**config.mk**
```make
export PLATFORM = ihp-sg13g2
export DESIGN_NAME = cpu_run_ctrl
export DESIGN_NICKNAME = d
export VERILOG_FILES = /design/src/rtl/cpu_run_pkg.sv /design/src/rtl/cpu_run_ctrl_bp_match.sv /design/src/rtl/cpu_run_ctrl.sv
export SDC_FILE = /design/constraint.sdc
export NUM_CORES = 1
export LEC_CHECK = 0
export ABC_AREA = 1
export BUFFER_PORTS_ARGS = -buffer_cell sg13g2_buf_2
export CAP_MARGIN = 30
export CORE_MARGIN = 17
export CORE_UTILIZATION = 45
export CTS_BUF_LIST = sg13g2_buf_4 sg13g2_buf_8 sg13g2_buf_16
export CTS_CLUSTER_DIAMETER = 150
export CTS_CLUSTER_SIZE = 6
export DETAILED_ROUTE_END_ITERATION = 8
export PLACE_DENSITY = 0.71
export SLEW_MARGIN = 20
export SYNTH_ARGS = -nofsm -noshare
export SYNTH_HDL_FRONTEND = slang
export SYNTH_SLANG_ARGS = --single-unit
```
**constraint.sdc**
```tcl
create_clock -name clk -period 3.55 [get_ports clk]
set_input_delay 0.71 -clock clk [delete_from_list [all_inputs] [get_ports clk]]
set_output_delay 0.71 -clock clk [all_outputs]
set_load 0.01 [all_outputs]
```
**src/rtl/cpu_run_pkg.sv**
```systemverilog
// Shared types for the 8-bit CPU run-control block: FSM state encoding,
// launch-mode constants and a small state-classification helper.
package cpu_run_pkg;

  typedef enum logic [2:0] {
    ST_IDLE    = 3'd0,
    ST_RESET   = 3'd1,
    ST_RUN     = 3'd2,
    ST_PAUSE   = 3'd3,
    ST_STEP    = 3'd4,
    ST_HALTED  = 3'd5,
    ST_TIMEOUT = 3'd6
  } run_state_e;

  typedef logic [1:0] run_mode_t;

  localparam run_mode_t MODE_RUN    = 2'd0;
  localparam run_mode_t MODE_STEP   = 2'd1;
  localparam run_mode_t MODE_RUN_BP = 2'd2;

  // States from which a start pulse performs a full relaunch.
  function automatic logic is_launch_state(input run_state_e s);
    return (s == ST_IDLE) || (s == ST_HALTED) || (s == ST_TIMEOUT);
  endfunction

endpackage

```
**src/rtl/cpu_run_ctrl_bp_match.sv**
```systemverilog
// Combinational PC breakpoint comparator: one enable/address pair per channel,
// producing the per-channel hit vector and its OR-reduction.
module cpu_bp_match
  import cpu_run_pkg::*;
#(
  parameter int PC_W   = 8,
  parameter int NUM_BP = 2
) (
  input  logic [NUM_BP-1:0]      bp_en_i,
  input  logic [NUM_BP*PC_W-1:0] bp_addr_i,
  input  logic [PC_W-1:0]        pc_i,
  output logic [NUM_BP-1:0]      hit_o,
  output logic                   any_hit_o
);

  always_comb begin
    hit_o = '0;
    for (int i = 0; i < NUM_BP; i++) begin
      hit_o[i] = bp_en_i[i] && (bp_addr_i[i*PC_W +: PC_W] == pc_i);
    end
  end

  assign any_hit_o = |hit_o;

endmodule

```
**src/rtl/cpu_run_ctrl.sv**
```systemverilog
// Run-control FSM for the 8-bit CPU: reset sequencing, clock enable, HLT
// detection, cycle watchdog, single-step and PC breakpoints.
module cpu_run_ctrl
  import cpu_run_pkg::*;
#(
  parameter int PC_W       = 8,
  parameter int NUM_BP     = 2,
  parameter int RST_CYCLES = 2,
  parameter int CNT_W      = 16
) (
  input  logic                   clk,
  input  logic                   rst_n,
  input  logic                   start,
  input  logic                   abort,
  input  logic [1:0]             mode,
  input  logic                   step_req,
  input  logic [CNT_W-1:0]       timeout_lim,
  input  logic [NUM_BP-1:0]      bp_en,
  input  logic [NUM_BP*PC_W-1:0] bp_addr,
  input  logic [PC_W-1:0]        pc,
  input  logic                   halted_in,
  output logic                   cpu_rst,
  output logic                   cpu_en,
  output logic [2:0]             state,
  output logic                   done,
  output logic                   timeout,
  output logic [NUM_BP-1:0]      bp_hit,
  output logic [CNT_W-1:0]       cycle_count
);

  localparam int RC_W = (RST_CYCLES > 1) ? $clog2(RST_CYCLES) : 1;

  run_state_e        state_q, state_d;
  run_mode_t         mode_q, mode_d;
  logic [RC_W-1:0]   rcnt_q, rcnt_d;
  logic              sup_q, sup_d;
  logic              cpu_rst_q, cpu_rst_d;
  logic              done_q, done_d;
  logic              timeout_q, timeout_d;
  logic [NUM_BP-1:0] bp_hit_q, bp_hit_d;
  logic [CNT_W-1:0]  cnt_q, cnt_d;

  logic [NUM_BP-1:0] hit_vec;
  logic              any_hit;
  logic              active, ex_halt, ex_to, ex_bp, bp_sup, launch;

  cpu_bp_match #(
    .PC_W   (PC_W),
    .NUM_BP (NUM_BP)
  ) u_bp_match (
    .bp_en_i   (bp_en),
    .bp_addr_i (bp_addr),
    .pc_i      (pc),
    .hit_o     (hit_vec),
    .any_hit_o (any_hit)
  );

  // Exit conditions gate cpu_en in the same cycle they are seen.
  always_comb begin
    active  = (state_q == ST_RUN) || (state_q == ST_STEP);
    bp_sup  = (state_q == ST_STEP) || sup_q;
    ex_halt = active && halted_in;
    ex_to   = active && (timeout_lim != '0) && (cnt_q == timeout_lim);
    ex_bp   = active && (mode_q == MODE_RUN_BP) && any_hit && !bp_sup;
    cpu_en  = active && !(ex_halt || ex_to || ex_bp);
  end

  always_comb begin
    state_d  = state_q;
    mode_d   = mode_q;
    rcnt_d   = rcnt_q;
    sup_d    = 1'b0;
    bp_hit_d = bp_hit_q;
    cnt_d    = (cpu_en && (cnt_q != '1)) ? cnt_q + CNT_W'(1) : cnt_q;
    launch   = start && is_launch_state(state_q);

    if (abort) begin
      state_d  = ST_IDLE;
      bp_hit_d = '0;
      cnt_d    = '0;
    end else if (launch) begin
      state_d  = ST_RESET;
      mode_d   = mode;
      rcnt_d   = RC_W'(RST_CYCLES - 1);
      bp_hit_d = '0;
      cnt_d    = '0;
    end else begin
      case (state_q)
        ST_RESET: begin
          if (rcnt_q == '0) begin
            state_d = (mode_q == MODE_STEP) ? ST_PAUSE : ST_RUN;
          end else begin
            rcnt_d = rcnt_q - RC_W'(1);
          end
        end
        ST_RUN, ST_STEP: begin
          if (ex_halt) begin
            state_d = ST_HALTED;
          end else if (ex_to) begin
            state_d = ST_TIMEOUT;
          end else if (ex_bp) begin
            state_d  = ST_PAUSE;
            bp_hit_d = hit_vec;
          end else if (state_q == ST_STEP) begin
            state_d = ST_PAUSE;
          end
        end
        ST_PAUSE: begin
          // Resume keeps the launch mode; the first RUN cycle skips breakpoints
          // so the paused PC is not immediately re-hit.
          if (start) begin
            state_d  = ST_RUN;
            sup_d    = 1'b1;
            bp_hit_d = '0;
          end else if (step_req) begin
            state_d = ST_STEP;
          end
        end
        default: ;
      endcase
    end

    cpu_rst_d = (state_d == ST_IDLE) || (state_d == ST_RESET);
    done_d    = (state_d == ST_HALTED);
    timeout_d = (state_d == ST_TIMEOUT);
  end

  always_ff @(posedge clk or negedge rst_n) begin
    if (!rst_n) begin
      state_q   <= ST_IDLE;
      mode_q    <= MODE_RUN;
      rcnt_q    <= '0;
      sup_q     <= 1'b0;
      cpu_rst_q <= 1'b1;
      done_q    <= 1'b0;
      timeout_q <= 1'b0;
      bp_hit_q  <= '0;
      cnt_q     <= '0;
    end else begin
      state_q   <= state_d;
      mode_q    <= mode_d;
      rcnt_q    <= rcnt_d;
      sup_q     <= sup_d;
      cpu_rst_q <= cpu_rst_d;
      done_q    <= done_d;
      timeout_q <= timeout_d;
      bp_hit_q  <= bp_hit_d;
      cnt_q     <= cnt_d;
    end
  end

  assign state       = state_q;
  assign cpu_rst     = cpu_rst_q;
  assign done        = done_q;
  assign timeout     = timeout_q;
  assign bp_hit      = bp_hit_q;
  assign cycle_count = cnt_q;

endmodule
```
**ihp-sg13g2_excerpts/config.mk**
```make
# From ihp-sg13g2/config.mk (excerpt)
# The design's config.mk overrides what is set with ?=.
export DONT_USE_CELLS += \
sg13g2_lgcp_1 \
sg13g2_sighold \
sg13g2_slgcp_1 \
sg13g2_dfrbp_2
export IO_PLACER_V ?= Metal2
export IO_PLACER_H ?= Metal3
export CORE_MARGIN ?= 17.5
export PLACE_DENSITY ?= 0.65
export MIN_ROUTING_LAYER    ?= Metal2
export MAX_ROUTING_LAYER    ?= Metal5
```
**ihp-sg13g2_excerpts/tech.lef**
```lef
# From ihp-sg13g2/lef/sg13g2_tech.lef (excerpt)
LAYER Metal1
  TYPE ROUTING ;
  DIRECTION HORIZONTAL ;
  PITCH 0.42 ;
  WIDTH 0.16 ;
END Metal1
LAYER Metal2
  TYPE ROUTING ;
  DIRECTION VERTICAL ;
  PITCH 0.48 ;
  WIDTH 0.20 ;
END Metal2
LAYER Metal3
  TYPE ROUTING ;
  DIRECTION HORIZONTAL ;
  PITCH 0.42 ;
  WIDTH 0.20 ;
END Metal3
LAYER Metal4
  TYPE ROUTING ;
  DIRECTION VERTICAL ;
  PITCH 0.48 ;
  WIDTH 0.20 ;
END Metal4
LAYER Metal5
  TYPE ROUTING ;
  DIRECTION HORIZONTAL ;
  PITCH 0.42 ;
  WIDTH 0.20 ;
END Metal5
# From ihp-sg13g2/lef/sg13g2_stdcell.lef (excerpt)
SITE CoreSite
  CLASS CORE ;
  SIZE 0.48 BY 3.78 ;
END CoreSite
```
**ihp-sg13g2_excerpts/setRC.tcl**
```tcl
# From ihp-sg13g2/setRC.tcl (excerpt)
# Resistance in kohm and capacitance in pF, per um of wire. Final timing uses extracted values instead.
set_layer_rc -layer Metal2 -resistance 2.53519E-03 -capacitance 1.69121E-04
set_layer_rc -layer Metal3 -resistance 1.54329E-03 -capacitance 1.82832E-04
set_layer_rc -layer Metal4 -resistance 6.31424E-04 -capacitance 1.66454E-04
set_layer_rc -layer Metal5 -resistance 6.84051E-04 -capacitance 8.57431E-05
set_wire_rc -signal -resistance 2.07259E-03 -capacitance 1.73072E-04
set_wire_rc -clock -resistance 2.48603E-03 -capacitance 1.44812E-04
```
**ihp-sg13g2_excerpts/cells.lib**
```liberty
/* Parts of the Liberty data used for synthesis and timing (excerpt, values as in the source). It
   holds, for a selection of cell families, the type with the most total area after synthesis of the
   first run. Some cells of the worst setup path after synthesis of the first run are included.
   Delay tables are given for some arcs of that path. The other tables are samples, cut to their
   first index points. Other cells, attributes and tables are omitted. */
/* ihp-sg13g2/lib/sg13g2_stdcell_typ_1p20V_25C.lib */
library (sg13g2_stdcell_typ_1p20V_25C) {
  delay_model : table_lookup;
  capacitive_load_unit (1,pf);
  leakage_power_unit : "1pW";
  time_unit : "1ns";
  voltage_unit : "1V";
  input_threshold_pct_fall : 50;
  input_threshold_pct_rise : 50;
  nom_temperature : 25;
  nom_voltage : 1.2;
  output_threshold_pct_fall : 50;
  output_threshold_pct_rise : 50;
  slew_lower_threshold_pct_fall : 20;
  slew_lower_threshold_pct_rise : 20;
  slew_upper_threshold_pct_fall : 80;
  slew_upper_threshold_pct_rise : 80;
  operating_conditions (sg13g2_stdcell_typ_1p20V_25C) {
    process : 1;
    temperature : 25;
    voltage : 1.2;
  }
  lu_table_template (TIMING_DELAY_7x7ds1) {
    variable_1 : input_net_transition;
    variable_2 : total_output_net_capacitance;
  }
  power_lut_template (passive_POWER_7x1ds1) {
    variable_1 : input_transition_time;
  }
  cell (sg13g2_dfrbpq_1) {
    area : 48.9888;
    cell_leakage_power : 510.516;
    pin (Q) {
      direction : "output";
      function : "IQ";
    }
    pin (CLK) {
      direction : "input";
      capacitance : 0.00276968;
      internal_power () {
        rise_power (passive_POWER_7x1ds1) {
          index_1 ("0.0186, 0.0966, 0.174");
          values ( \
            "0.0110468, 0.0106605, 0.0106869" \
          );
        }
      }
    }
    pin (D) {
      direction : "input";
      capacitance : 0.00141962;
    }
    pin (RESET_B) {
      direction : "input";
      capacitance : 0.00508666;
    }
    ff (IQ,IQN) {
      clear : "RESET_B'";
      clocked_on : "CLK";
      next_state : "D";
    }
  }
  cell (sg13g2_inv_1) {
    area : 5.4432;
    cell_leakage_power : 63.0032;
    pin (Y) {
      direction : "output";
      function : "!(A)";
    }
    pin (A) {
      direction : "input";
      capacitance : 0.00286745;
    }
  }
  cell (sg13g2_nand2_1) {
    area : 7.2576;
    cell_leakage_power : 81.2456;
    pin (Y) {
      direction : "output";
      function : "!(A*B)";
      timing () {
        related_pin : "A";
        timing_sense : negative_unate;
        timing_type : combinational;
        cell_fall (TIMING_DELAY_7x7ds1) {
          index_1 ("0.0186, 0.0966, 0.174, 0.3294, 0.6408, 1.263, 2.5074");
          index_2 ("0.001, 0.0234, 0.039, 0.0648, 0.108, 0.18, 0.3");
          values ( \
            "0.0301493, 0.124142, 0.187883, 0.29313, 0.469409, 0.762919, 1.25192", \
            "0.0529312, 0.165599, 0.230177, 0.335584, 0.511926, 0.805905, 1.2946", \
            "0.0657727, 0.201198, 0.27019, 0.377409, 0.55381, 0.84744, 1.33675", \
            "0.083334, 0.257155, 0.338092, 0.455491, 0.636576, 0.930417, 1.41947", \
            "0.108238, 0.339725, 0.442995, 0.58445, 0.789091, 1.09727, 1.58804", \
            "0.142924, 0.458353, 0.594399, 0.778627, 1.03151, 1.38982, 1.91688", \
            "0.191579, 0.617376, 0.80621, 1.05328, 1.38733, 1.84044, 2.47157" \
          );
        }
      }
    }
    pin (A) {
      direction : "input";
      capacitance : 0.00288593;
    }
    pin (B) {
      direction : "input";
      capacitance : 0.00297812;
    }
  }
  cell (sg13g2_nor2_1) {
    area : 7.2576;
    cell_leakage_power : 82.9235;
    pin (Y) {
      direction : "output";
      function : "!(A+B)";
    }
    pin (A) {
      direction : "input";
      capacitance : 0.00304068;
    }
    pin (B) {
      direction : "input";
      capacitance : 0.00291906;
    }
  }
  cell (sg13g2_nor2b_2) {
    area : 12.7008;
    pin (Y) {
      direction : "output";
      function : "!(A+!B_N)";
      timing () {
        related_pin : "B_N";
        timing_sense : positive_unate;
        timing_type : combinational;
        cell_rise (TIMING_DELAY_7x7ds1) {
          index_1 ("0.0186, 0.0966, 0.174, 0.3294, 0.6408, 1.263, 2.5074");
          index_2 ("0.001, 0.0468, 0.078, 0.1296, 0.216, 0.36, 0.6");
          values ( \
            "0.0785573, 0.213982, 0.30378, 0.452294, 0.700361, 1.11411, 1.80351", \
            "0.116584, 0.252127, 0.34221, 0.490906, 0.739416, 1.15316, 1.84362", \
            "0.14183, 0.278166, 0.368214, 0.51686, 0.765546, 1.17908, 1.86885", \
            "0.178896, 0.316831, 0.406917, 0.555457, 0.803968, 1.21797, 1.90772", \
            "0.230183, 0.372619, 0.462722, 0.611102, 0.859727, 1.27363, 1.96328", \
            "0.299348, 0.451771, 0.541562, 0.690273, 0.938432, 1.35275, 2.04218", \
            "0.39223, 0.563752, 0.653312, 0.801278, 1.05065, 1.46385, 2.15312" \
          );
        }
      }
    }
    pin (A) {
      direction : "input";
      capacitance : 0.00567165;
    }
    pin (B_N) {
      direction : "input";
      capacitance : 0.00268047;
    }
  }
  cell (sg13g2_or2_1) {
    area : 9.072;
    pin (X) {
      direction : "output";
      function : "(A+B)";
      timing () {
        related_pin : "A";
        timing_sense : positive_unate;
        timing_type : combinational;
        cell_fall (TIMING_DELAY_7x7ds1) {
          index_1 ("0.0186, 0.0966, 0.174, 0.3294, 0.6408, 1.263, 2.5074");
          index_2 ("0.001, 0.0234, 0.039, 0.0648, 0.108, 0.18, 0.3");
          values ( \
            "0.0927283, 0.157376, 0.193404, 0.251186, 0.347438, 0.507274, 0.773598", \
            "0.122088, 0.187558, 0.223618, 0.281505, 0.377676, 0.537585, 0.803749", \
            "0.142595, 0.209748, 0.246085, 0.304107, 0.400403, 0.56034, 0.826462", \
            "0.172335, 0.242905, 0.279786, 0.338107, 0.434607, 0.594686, 0.861024", \
            "0.213307, 0.291009, 0.328787, 0.387454, 0.484162, 0.64445, 0.910705", \
            "0.26711, 0.357022, 0.396859, 0.456482, 0.553222, 0.713341, 0.979829", \
            "0.336375, 0.446058, 0.490839, 0.553883, 0.653295, 0.813734, 1.08136" \
          );
        }
      }
    }
    pin (A) {
      direction : "input";
      capacitance : 0.00246875;
    }
    pin (B) {
      direction : "input";
      capacitance : 0.00229712;
    }
  }
}
```
## Word level (Yosys, flattened, before mapping)

Index checks and enable logic that the tools add are counted.

| storage, ports and cells | value |
|---|---|
| register bits after elaboration | 28 |
| input bits | 50 |
| output and inout port bits | 25 |
| word-level logic and storage cells | 90 |

| operators by class | value |
|---|---|
| add/sub/neg operators | 2 |
| equality and inequality tests | 19 |
| mux-type cells | 28 |
| bitwise logic cells | 1 |
| reduce and logical (&&, ||, !) cells | 31 |

Operators with widths:

| kind | count |
|---|---|
| two-way mux 16 bit | 3 |
| two-way mux 3 bit | 9 |
| adder 16 x 1 -> 16 bit (second input constant) | 1 |
| equality test 16 bit | 1 |
| equality test 8 bit | 2 |
| inequality test 16 bit (second input constant) | 1 |
| inequality test 4 bit (second input constant) | 4 |
| nonzero test 16 bit | 1 |
| equality test 3 bit (second input constant) | 5 |
| two-way mux 2 bit | 6 |
| logical AND 1 bit | 11 |
| one-hot mux 3 bit (3 select lines) | 1 |
| two-way mux 1 bit | 8 |
| logical OR 1 bit | 7 |
| equality test 3 x 1 -> 1 bit (second input constant) | 2 |
| equality test 3 x 2 -> 1 bit (second input constant) | 2 |
| logical NOT 3 bit | 2 |
| AND reduction 5 bit | 1 |
| one-hot mux 2 bit (2 select lines) | 1 |
| AND reduction 2 bit | 2 |
| nonzero test 4 bit | 1 |
| OR reduction 2 bit | 2 |
| nonzero test 3 bit | 1 |
| equality test 2 x 1 -> 1 bit (second input constant) | 1 |
| other kinds (5) | 6 |

## Logic depth before layout (Yosys ltp)

Gate-level depths: netlist of the first run.

| depth | value |
|---|---|
| word-level depth | 13 |
| gate-level depth with buffers | 13 |
| mapped depth without buffers | 13 |

## Hierarchy

From an unflattened synthesis of the first run, not the netlist that was laid out.

| unflattened totals | value |
|---|---|
| cell total of the unflattened synthesis | 324 |
| area, all modules | 3,940.8 um^2 |

By module, submodules not included:

| module | times used | cells an instance | area each (um^2) |
|---|---|---|---|
| cpu_run_ctrl | 1 | 242 | 3,284.0 |
| cpu_bp_match | 1 | 82 | 656.8 |

## Worst setup path before layout of the first run

Ideal clock, no wire load.

| timing | value |
|---|---|
| path kind | input port to output port |
| start point | in timeout_lim[4] |
| end point | out cpu_en |
| data arrival time | 1.353 ns |
| path slack | 1.487 ns |
| stages | 7 |
| path buffers | 0 |
| cells stage by stage | or2_1 > nor4_1 > nand2_1 > nand3_1 > nor2_1 > nor2_1 > nor2b_2 |

| on the way | value |
|---|---|
| longest elaborated chain between the ends | 7 |

Ends and longest elaborated chain:

| what | line | text |
|---|---|---|
| start: declaration | cpu_run_ctrl.sv:17 | `input logic [CNT_W-1:0] timeout_lim,` |
| nonzero test 16 bit | cpu_run_ctrl.sv:63 | `ex_to = active && (timeout_lim != '0) && (cnt_q == timeout_lim);` |
| logical AND 1 bit | cpu_run_ctrl.sv:63 |  |
| logical AND 1 bit * | cpu_run_ctrl.sv:63 |  |
| logical OR 1 bit * (2 in series) | cpu_run_ctrl.sv:65 | `cpu_en = active && !(ex_halt \|\| ex_to \|\| ex_bp);` |
| logical NOT 1 bit * | cpu_run_ctrl.sv:65 |  |
| logical AND 1 bit * | cpu_run_ctrl.sv:65 |  |
| end: declaration | cpu_run_ctrl.sv:23 | `output logic cpu_en,` |

Mark *: on every way between the ends. The rest lies on a longest branch, timed or not.

## Worst setup path in the final report of the first run

| timing | value |
|---|---|
| start point | in timeout_lim[8] |
| end point | out cpu_en |

Same word-level chain as after synthesis.

## Use of the excerpt's cells after synthesis of the first run

Instances and area:

| library cell | count | area of all instances (um^2) |
|---|---|---|
| dfrbpq_1 | 28 | 1,371.7 |
| nand2_1 | 67 | 486.3 |
| nor2_1 | 36 | 261.3 |
| inv_1 | 47 | 255.8 |
| nor2b_2 | 1 | 12.7 |
| or2_1 | 1 | 9.1 |
| types not in the excerpt (22) | 124 | 1,333.5 |
| total | 304 | 3,730.3 |

## Slew, load and delay along the worst setup path after synthesis of the first run

Ideal clock, no wire load.

| launch | value |
|---|---|
| path kind | input port to output port |
| arrival at the input port | 0.7100 ns |

Arc by arc:

| library cell | timing arc | transitions | input transition (ns) | fanout | output load (pF) | cell delay (ns) | output arrival (ns) |
|---|---|---|---|---|---|---|---|
| or2_1 | A->X | fall->fall | 0.0000 | 1 | 0.0030 | 0.0914 | 0.8014 |
| nor4_1 | C->Y | fall->rise | 0.0276 | 1 | 0.0029 | 0.1234 | 0.9247 |
| nand2_1 | A->Y | rise->fall | 0.1131 | 1 | 0.0029 | 0.0656 | 0.9904 |
| nand3_1 | B->Y | fall->rise | 0.0466 | 1 | 0.0030 | 0.0456 | 1.0360 |
| nor2_1 | B->Y | rise->fall | 0.0360 | 2 | 0.0057 | 0.0387 | 1.0746 |
| nor2_1 | B->Y | fall->rise | 0.0302 | 3 | 0.0088 | 0.0853 | 1.1600 |
| nor2b_2 | B_N->Y | rise->rise | 0.0916 | 6 | 0.0276 | 0.1929 | 1.3529 |

| at the end point | value |
|---|---|
| data arrival time | 1.3529 ns |
| required time | 2.8400 ns |
| path slack | 1.4871 ns |

==> results of run 1 <==
[power by group through the flow]
stage	clock, µW	combinational [µW]	sequential, µW
after detailed placement	0	106	457
after global routing	130	120	451
after floorplan	0	62.2	456
after global placement	0	104	456
final	114	106	451
after CTS	119	107	450
[synthesized netlist by cell type, drive strengths merged, types with 8 or more instances]
master / n
nand2b: 14
o21ai: 10
nand3: 21
a21oi: 8
xnor2: 9
nand4: 9
inv: 48
nand2: 70
xor2: 10
dfrbpq: 28
nor3: 21
nor2: 36
[cell families (layout without fill, tap and decap cells)]
family	Yosys count	count (layout)
DFF	28	28
AOI/OAI and AO/OA	23	23
muxes	1	1
and+or+nand+nor	181	181
buffers and inverters	52	136
xor gates and xnor gates	19	19
[per-layer routing]
layer | track usage (%) | up-vias | part of all wire [%]
Metal3 | 10.4 | 30 | 40
Metal4 | 0 | 0 | 1.7
Metal5 | 0 | - | 0
Metal1 | - | 1162 | -
Metal2 | 19.4 | 927 | 58
[worst max-delay path: stages]
cell      delay (ns)
buf_2           0.06
inv_1           0.05
nand2b_1        0.06
nor4_1          0.14
nand2_1         0.08
nand3_1         0.05
nor2_1          0.05
nor2_1          0.11
nor2b_2         0.21
buf_2           0.13
[layout make-up]
cell class | instances | area, µm²
inverter | 48 | 263
fill | 487 | 3410
multi-input combinational | 224 | 2040
clock buffer | 5 | 72.6
timing repair buffer | 83 | 737
sequential | 28 | 1370
[cells in the final DEF (no fill, tap or decap)]
cell type  Yosys  routed
buf_1          1       9
nand4_1        9       9
nor2_1        36      36
a22oi_1        2       2
a221oi_1       2       2
nor3_1        18      18
a21o_1         1       1
a21oi_1        8       8
nand2_1       67      67
nor3_2         3       3
nand3_1       21      21
buf_4          2       5
nor4_1         5       5
xnor2_1        9       9
buf_2          0      74
dfrbpq_1      28      28
and2_1         1       1
nand2b_1      14      14
inv_1         47      47
o21ai_1       10      10
xor2_1        10      10
nand2_2        3       3
inv_2          1       1
or2_1          1       1
nor2b_1        1       1
nor2b_2        1       1
nand3b_1       1       1
mux2_1         1       1
[final timing paths]
| check | slack [ns] | to |
|---|---|---|
| max | 1.19 | cpu_en |
| max reg2reg | 1.21 | cycle_count[8] |
| min reg2reg | 0.31 | bp_hit[1] |
| min in group asynchronous | 0.72 | mode_q[0] |
| max in group asynchronous | 2.19 | state[1] |
| min | 0.31 | bp_hit[1] |
[metrics by stage]
step / total power [µW] / cell area [µm²] / hold WS (ns)
floorplan: 518 / 3730 / 0.281
global placement: 560 / 4410 / 0.279
detailed placement: 563 / 4410 / 0.288
CTS: 677 / 4480 / 0.303
global route: 701 / 4480 / 0.322
finish: 672 / 4480 / 0.306
[flip-flops by register name, summed over array words and instances, names as in the netlist]
register	count
cpu_rst	1
done	1
rcnt_q	1
mode_q	2
cycle_count	16
timeout	1
sup_q	1
bp_hit	2
state	3
==> out/results.tsv, run 1 <==
stage	metric	value	unit
run_status	status	completed	
final_layout	final_cells	388	
power	p_leak	0.226	µW
final_layout	final_nets	440	
synth	netlist.area_leader.share	36.8	%
sta	report.final.slew_viol_count	0	
power	power_frac_clock	17.0	%
clock_tree	clockRootBuffer	buf_4	
sta	max_clock_freq	423	MHz
sta	setup_tns	0	ns
sta	worst_slack	1.19	ns
floorplan	chipHeight	125	µm
drt	dr_total_vias	2119	
floorplan	core_area	0.00789	mm²
drt	drt_iter0_drc	106	
sta	drv_fanout	0	
setup_path	cp_max_fo	6	
power	p_sw	130	µW
clock_tree	cts_setup_buffers	0	
synth	synth_nets	354	
setup_path	start_kind	input pin	
setup_path	required	2.84	ns
clock_tree	clk_pin_slew	0.05	ns
drt	ant_nets	0	
global_route	grt_overflow	0	
sta	maxSlewHeadroom	88.4	%
drt	vias_per_cell	5.46	
clock_tree	cts_resized	0	
setup_path	crit_type	in -> out	
setup_path	crit_arrival	1.65	ns
synth	synth_xor_area_share	7.39	%
setup_path	r2r-start	cycle_count[0]	
final_layout	syn2layout_area_growth	20.1	%
floorplan	start_util	47.3	%
placed_design	port_buffers	74	
floorplan	die_w	125	µm
placed_design	hpwl	6.92	mm
synth	syn_inst	304	
power	internal-power	541	µW
floorplan	ioPinCount	75	
floorplan	dieArea	0.0156	mm²
synth	synth-compound-area-share	6.08	%
synth	synth_comb_area_leader	simple AND/OR/NAND/NOR gates	
synth	syn_avg_cell_area	12.3	µm²
placed_design	pre_cts_slack	1.19	ns
synth	yosys.area_share.simple	40.6	%
clock_tree	cts_tree	built	
global_route	grt_pass1_wl	12.6	mm
final_layout	antennaDiodeCount	0	
final_layout	drive_gt1_share	22.4	%
sta	layout_min_cycle_time	2.36	ns
power	swShare	19.4	%
global_route	grt_antenna_before_repair	0	
global_route	grt_pass1_vias	2025	
floorplan	taps	0	
clock_tree	cts_buffers	5	
synth	synthTopCellsByArea	dfrbpq_1, nand2_1, nor2_1	
drt	drc	0	
worst_hold_path	min_path_type	reg -> reg	
sta	final.period_utilization	66.5	%
synth	ys_seq_area_share	36.8	%
synth	yosys_register_bits	28	
clock_tree	cts_buffer_depth	2	
global_route	grt_max_degree	9	
sta	final_hold_viol_count	0	
power	pwr-share-comb	15.8	%
clock_tree	cts_hold_buf	0	
worst_hold_path	hold_start	bp_hit[1]	
drt	firstDrtPassIters	4	
synth	synthMuxAreaShare	0.486	%
power	pwr-share-seq	67.1	%
placed_design	dpl.cell_count	383	
sta	fin_skew	0.00691	ns
power	ir_drop	1.61	mV
setup_path	reg2reg_depth	13	
sta	worstMarginPinSlew	0.292	ns
sta	rsz0062_at_grt	no	
sta	setup_violations	0	
setup_path	cp-end-kind	output pin	
setup_path	crit_path_start	timeout_lim[8]	
drt	avgRoutedWirePerCell	20.8	µm
clock_tree	clock_sinks	28	
synth	synth_ff_type	dfrbpq_1	
drt	wl_metal2	4.70	mm
synth	ys_warn_count	1	
synth	syn-cell-area	0.00373	mm²
placed_design	gp_congestion	0.541	
worst_hold_path	hold_path_depth	2	
final_layout	final_util	56.8	%
power	p_per_area	150	mW/mm²
synth	synth_cell_types	28	
drt	wl_metal4	141	µm
drt	routed_wirelength	8.08	mm
drt	route.metal3.wl	3.23	mm
global_route	grtUsageTotal	7.16	%
job	maxCapViolations	0	
clock_tree	clock_latency	0.19	ns
floorplan	rows	23	
clock_tree	htreeDepth	2	
synth	synth_area_leader_cell	dfrbpq_1	
No activity file was read; power rests on OpenSTA's default activity.
==> run 2: changes to the inputs <==
- ABC_AREA: 1 -> 0
- PLACE_DENSITY: 0.71 -> 0.73
- clock period: 3.55 -> 2.05 ns (I/O delays scaled with it)
==> run 2 against run 1 <==
Against the previous run: cell count decreased by 13%; global-route usage increased by 0.090 points; sequential share of layout area decreased by 0.68 points; power increased by 74%; critical path type is now reg -> out; critical endpoint unchanged.
==> out/results.tsv, run 2 <==
stage	metric	value	unit
drt	drc	0	
clock_tree	cts_resized	0	
drt	vias_per_cell	6.17	
power	internal-power	942	µW
final_layout	final_util	54.0	%
clock_tree	cts_buffers	5	
power	p_sw	225	µW
final_layout	syn2layout_area_growth	15.5	%
setup_path	start_kind	flip-flop	
placed_design	port_buffers	74	
global_route	grt_overflow	0	
global_route	grt_max_degree	9	
worst_hold_path	min_path_type	reg -> reg	
clock_tree	clk_pin_slew	0.05	ns
sta	max_clock_freq	572	MHz
setup_path	reg2reg_depth	7	
global_route	grt_pass1_vias	2146	
power	p_leak	0.265	µW
floorplan	ioPinCount	75	
placed_design	gp_congestion	0.514	
sta	setup_violations	0	
synth	syn-cell-area	0.00397	mm²
setup_path	cp_max_fo	6	
synth	yosys_register_bits	28	
synth	synth_top_cells_by_count	dfrbpq_1, nand4_1, xnor2_1	
floorplan	dieArea	0.0164	mm²
setup_path	worstReg2RegEnd	cycle_count[4]	
power	power_frac_clock	17.7	%
drt	drt_iter0_drc	177	
synth	synth_ff_type	dfrbpq_1	
floorplan	core_area	0.00849	mm²
floorplan	die_w	128	µm
clock_tree	htreeDepth	2	
sta	drv_fanout	0	
worst_hold_path	hold_start	bp_hit[0]	
final_layout	largest_register_ffs	16	
sta	maxSlewHeadroom	90.3	%
drt	firstDrtPassIters	4	
drt	ant_nets	0	
setup_path	crit_type	reg -> out	
power	swShare	19.3	%
clock_tree	clock_latency	0.20	ns
drt	avgRoutedWirePerCell	26.0	µm
clock_tree	cts_buffer_depth	2	
floorplan	rows	24	
drt	routed_wirelength	8.79	mm
clock_tree	cts_setup_buffers	0	
clock_tree	cts_hold_buf	0	
placed_design	pre_cts_slack	0.257	ns
global_route	grt_pass1_wl	13.4	mm
run_status	status	completed	
setup_path	crit_arrival	1.34	ns
synth	synthTopCellsByArea	dfrbpq_1, xnor2_1, nand4_1	
sta	final_hold_viol_count	0	
final_layout	final_common_cell	buf_2	
setup_path	cp-end-kind	output pin	
final_layout	final_nets	390	
sta	fin_skew	0.00981	ns
setup_path	required	1.64	ns
sta	worstMarginPinSlew	0.243	ns
floorplan	start_util	46.7	%
setup_path	r2r_slack	0.44	ns
power	pwr-share-comb	15.7	%
synth	synth_area_leader_cell	dfrbpq_1	
drt	dr_total_vias	2084	
sta	setup_tns	0	ns
power	ir_drop	2.64	mV
worst_hold_path	hold_path_depth	2	
floorplan	taps	0	
floorplan	chipHeight	128	µm
sta	whs	0.312	ns
job	maxCapViolations	0	
synth	netlist.area_leader.share	34.6	%
power	pwr-share-seq	66.7	%
sta	final.period_utilization	85.2	%
synth	syn_inst	255	
synth	synth_cell_types	31	
global_route	grtUsageTotal	7.25	%
synth	yosysMostFrequentCell	dfrbpq_1	
synth	ys_seq_area_share	34.6	%
sta	report.final.slew_viol_count	0	
worst_hold_path	worstHoldEndpoint	bp_hit[0]	
clock_tree	clock_sinks	28	
synth	syn_avg_cell_area	15.6	µm²
synth	synth_nets	305	
sta	worst_slack	0.303	ns
clock_tree	clockRootBuffer	buf_4	
final_layout	antennaDiodeCount	0	
clock_tree	cts_tree	built	
final_layout	most-common-layout-cells	buf_2, dfrbpq_1, xnor2_1, nand4_1, a21oi_1	
power	p_per_area	255	mW/mm²
synth	ys_warn_count	1	
global_route	grt_antenna_before_repair	0	
placed_design	hpwl	7.28	mm
final_layout	drive_gt1_share	26.6	%
sta	rsz0062_at_grt	no	
setup_path	r2r-start	cycle_count[10]	
sta	layout_min_cycle_time	1.75	ns
## run 2: changes by cell type after synthesis, moves of 7 or more
cell,delta
nand2_1,-62
inv_1,-38
nor2_1,-25
and2_1,+18
nand4_1,+16
xnor2_1,+16
a21oi_1,+15
nand3_1,-14
nand2b_1,-13
nor3_1,-10
o21ai_1,+10
or3_1,+7
or3_2,+7
## run 2: layer usage
layer	GRT usage [%]	vias up	wire, µm
Metal5	0	-	0
Metal3	10.8	45	3530
Metal1	-	1115	-
Metal4	0	0	202
Metal2	19.2	924	5070
## run 2: power by group through the flow
| stage | Clock, µW | Combinational (µW) | Sequential [µW] |
|---|---|---|---|
| floorplan | 0 | 117 | 785 |
| global placement | 0 | 179 | 789 |
| detailed placement | 0 | 181 | 790 |
| CTS | 212 | 182 | 778 |
| global route | 228 | 204 | 779 |
| finish | 206 | 183 | 778 |
## run 2: kinds of logic (layout without fill, tap and decap cells)
| group | count (synthesis) | after routing | synth area share [%] |
|---|---|---|---|
| xor gates and xnor gates | 36 | 36 | 13.2 |
| buffers and inverters | 24 | 107 | 8.09 |
| muxes | 6 | 6 | 2.74 |
| DFF | 28 | 28 | 34.6 |
| and+or+nand+nor | 110 | 110 | 29.1 |
| AOI/OAI and AO/OA | 51 | 51 | 12.3 |
## run 2: how the worst max path moves through the flow
| stage | from | endpoint | cells after the start | slack (ns) |
|---|---|---|---|---|
| finish | cycle_count[10] | cpu_en | 6 | 0.30 |
| global route | cycle_count[10] | cpu_en | 6 | 0.16 |
| CTS | cycle_count[10] | cpu_en | 6 | 0.29 |
| detailed placement | timeout_lim[10] | cycle_count[4] | 8 | 0.26 |
| global placement | timeout_lim[10] | cycle_count[5] | 8 | 0.32 |
| floorplan | pc[6] | cpu_en | 7 | 0.47 |
## run 2: per-stage QoR
stage | power, µW | cells | cell area [µm²]
after floorplan | 902 | 255 | 3970
after global placement | 968 | 333 | 4510
after detailed placement | 971 | 333 | 4510
after CTS | 1170 | 338 | 4580
after global routing | 1210 | 338 | 4580
final | 1170 | 338 | 4580
## run 2: worst max-delay path, stage by stage (launching register included)
cell	delay, ns
dfrbpq_1	0.26
xnor2_1	0.13
nand4_1	0.26
nor2_1	0.20
a21oi_1	0.12
and2_1	0.10
buf_2	0.08
## run 2: final cells by class
cell class | instances | area [µm²]
multi-input cells | 203 | 2280
fillers | 498 | 3910
inverters | 10 | 59.9
repair buffers | 92 | 802
clock buffers | 5 | 72.6
flip-flops and latches | 28 | 1370
==> run 3: changes to the inputs <==
- BUFFER_PORTS_ARGS: -buffer_cell sg13g2_buf_2 -> not set
- DONT_BUFFER_PORTS: not set -> 1
- PLACE_DENSITY: 0.73 -> 0.6
==> run 3 against run 2 <==
Against the previous run: via count fell by 12%; critical endpoint unchanged; clock skew fell by 0.00096 ns; critical path depth fell by 1.
==> out/results.tsv, run 3 (same netlist as run 2, synthesis figures left out) <==
stage	metric	value	unit
final_layout	multiInputGateArea	0.00228	mm²
drt	wl_metal4	120	µm
sta	layout_min_cycle_time	1.82	ns
drt	routed_wirelength	8.33	mm
final_layout	seqCellArea	0.00137	mm²
sta	maxSlewHeadroom	90.4	%
sta	final.period_utilization	88.9	%
setup_path	reg2reg_depth	8	
floorplan	start_util	46.7	%
final_layout	antennaDiodeCount	0	
setup_path	path_common_cell	and2_1	
floorplan	chipHeight	128	µm
power	ir_drop	3.14	mV
global_route	grt_antenna_before_repair	0	
clock_tree	clock_latency	0.20	ns
final_layout	fillers	517	
placed_design	dpl.cell_count	255	
clock_tree	cts_buffers	5	
placed_design	port_buffers	0	
power	p_leak	0.300	µW
run_status	status	completed	
setup_path	required	1.64	ns
worst_hold_path	min_path_type	in -> reg	
drt	drc	0	
final_layout	final_common_cell	dfrbpq_1	
final_layout	drive_gt1_share	6.15	%
drt	dr_total_vias	1832	
clock_tree	cts_setup_buffers	0	
final_layout	final_nets	312	
setup_path	path_cells	nor2b_1 -> and4_1 -> nand4_1 -> and2_1 -> and2_1	
clock_tree	cts_tree	built	
placed_design	hpwl	6.70	mm
global_route	grt_pass1_vias	1883	
floorplan	dieArea	0.0164	mm²
power	p_per_area	287	mW/mm²
sta	rsz0062_at_grt	no	
clock_tree	clk_pin_slew	0.05	ns
setup_path	crit_arrival	1.41	ns
drt	avgRoutedWirePerCell	32.0	µm
sta	worstMarginPinSlew	0.241	ns
setup_path	crit_type	reg -> out	
setup_path	worstReg2RegEnd	cycle_count[5]	
sta	fin_skew	0.00885	ns
drt	drt_iter0_drc	110	
sta	setup_tns	0	ns
global_route	grt_max_degree	29	
job	maxCapViolations	0	
sta	setup_violations	0	
final_layout	largest_register_ffs	16	
placed_design	gp_congestion	0.575	
clock_tree	clockRootBuffer	buf_4	
floorplan	rows	24	
setup_path	crit_path_start	state[1]	
sta	max_clock_freq	549	MHz
drt	firstDrtPassIters	4	
clock_tree	cts_resized	0	
setup_path	slowest_stage	dfrbpq_1	
floorplan	die_w	128	µm
sta	report.final.slew_viol_count	0	
final_layout	syn2layout_area_growth	-2.19	%
worst_hold_path	worstHoldEndpoint	state[0]	
setup_path	r2r-start	state[1]	
worst_hold_path	hold_path_depth	1	
final_layout	final_cells	260	
global_route	grt_overflow	0	
floorplan	ioPinCount	75	
setup_path	r2r_slack	0.41	ns
clock_tree	htreeDepth	2	
final_layout	most-common-layout-cells	dfrbpq_1, xnor2_1, nand4_1	
global_route	grtUsageTotal	7.06	%
setup_path	cp-end-kind	output pin	
drt	vias_per_cell	7.05	
clock_tree	cts_buffer_depth	2	
floorplan	taps	0	
sta	drv_fanout	0	
drt	ant_nets	0	
setup_path	cpPeakStageDelay	0.28	ns
worst_hold_path	hold_start	abort	
global_route	grt_pass1_wl	12.8	mm
floorplan	core_area	0.00849	mm²
drt	wl_metal2	4.53	mm
sta	final_hold_viol_count	0	
setup_path	start_kind	flip-flop	
setup_path	cp_max_fo	7	
clock_tree	clock_sinks	28	
clock_tree	cts_hold_buf	0	
drt	route.metal3.wl	3.68	mm
==> run 3: changes by cell type in the layout (fill, tap and decap cells not counted) <==
cell,previous run,this run
buf_2,74,0
buf_1,18,14
==> run 3: area by class of cell <==
| class | instances | share of cell area (%) |
|---|---|---|
| multi-input combinational | 203 | 58.6 |
| clock buffer | 5 | 1.87 |
| timing repair buffer | 14 | 2.62 |
| sequential | 28 | 35.3 |
| inverter | 10 | 1.54 |
==> run 3: layer usage <==
layer   vias to the layer above  share of wire (%)  GRT usage [%]
Metal1                      961                  -              -
Metal2                      847                 54           17.7
Metal5                        -                  0              0
Metal3                       24                 44           11.3
Metal4                        0                1.4              0
==> run 3: power breakdown <==
| part | internal [µW] | switching, µW |
|---|---|---|
| Sequential | 765 | 15.2 |
| Clock | 90.5 | 115 |
| Combinational | 58.4 | 67.5 |
| Total | 914 | 198 |
==> run 3: worst max-delay path, delay by kind of cell (launching register included) <==
kind          cells  cell delay [ns]
simple gates      5             0.95
flops             1             0.28
==> run 3: stage by stage <==
stage	area, µm²	utilization (%)	power [µW]	worst slack (ns)	hold WS (ns)
after floorplan	3970	-	902	0.466	0.282
after global placement	3810	44.9	917	0.330	0.310
after detailed placement	3810	44.9	918	0.327	0.315
after CTS	3880	45.7	1120	0.232	0.256
after global routing	3880	45.7	1160	0.105	0.244
final	3880	45.7	1110	0.227	0.262
==> run 3: worst max path at each step <==
stage / endpoint / slack (ns)
2_1_floorplan: cpu_en / 0.47
3_3_place_gp: cycle_count[1] / 0.33
3_5_place_dp: cycle_count[1] / 0.33
4_1_cts: cpu_en / 0.23
5_1_grt: cpu_en / 0.10
6_report: cpu_en / 0.23
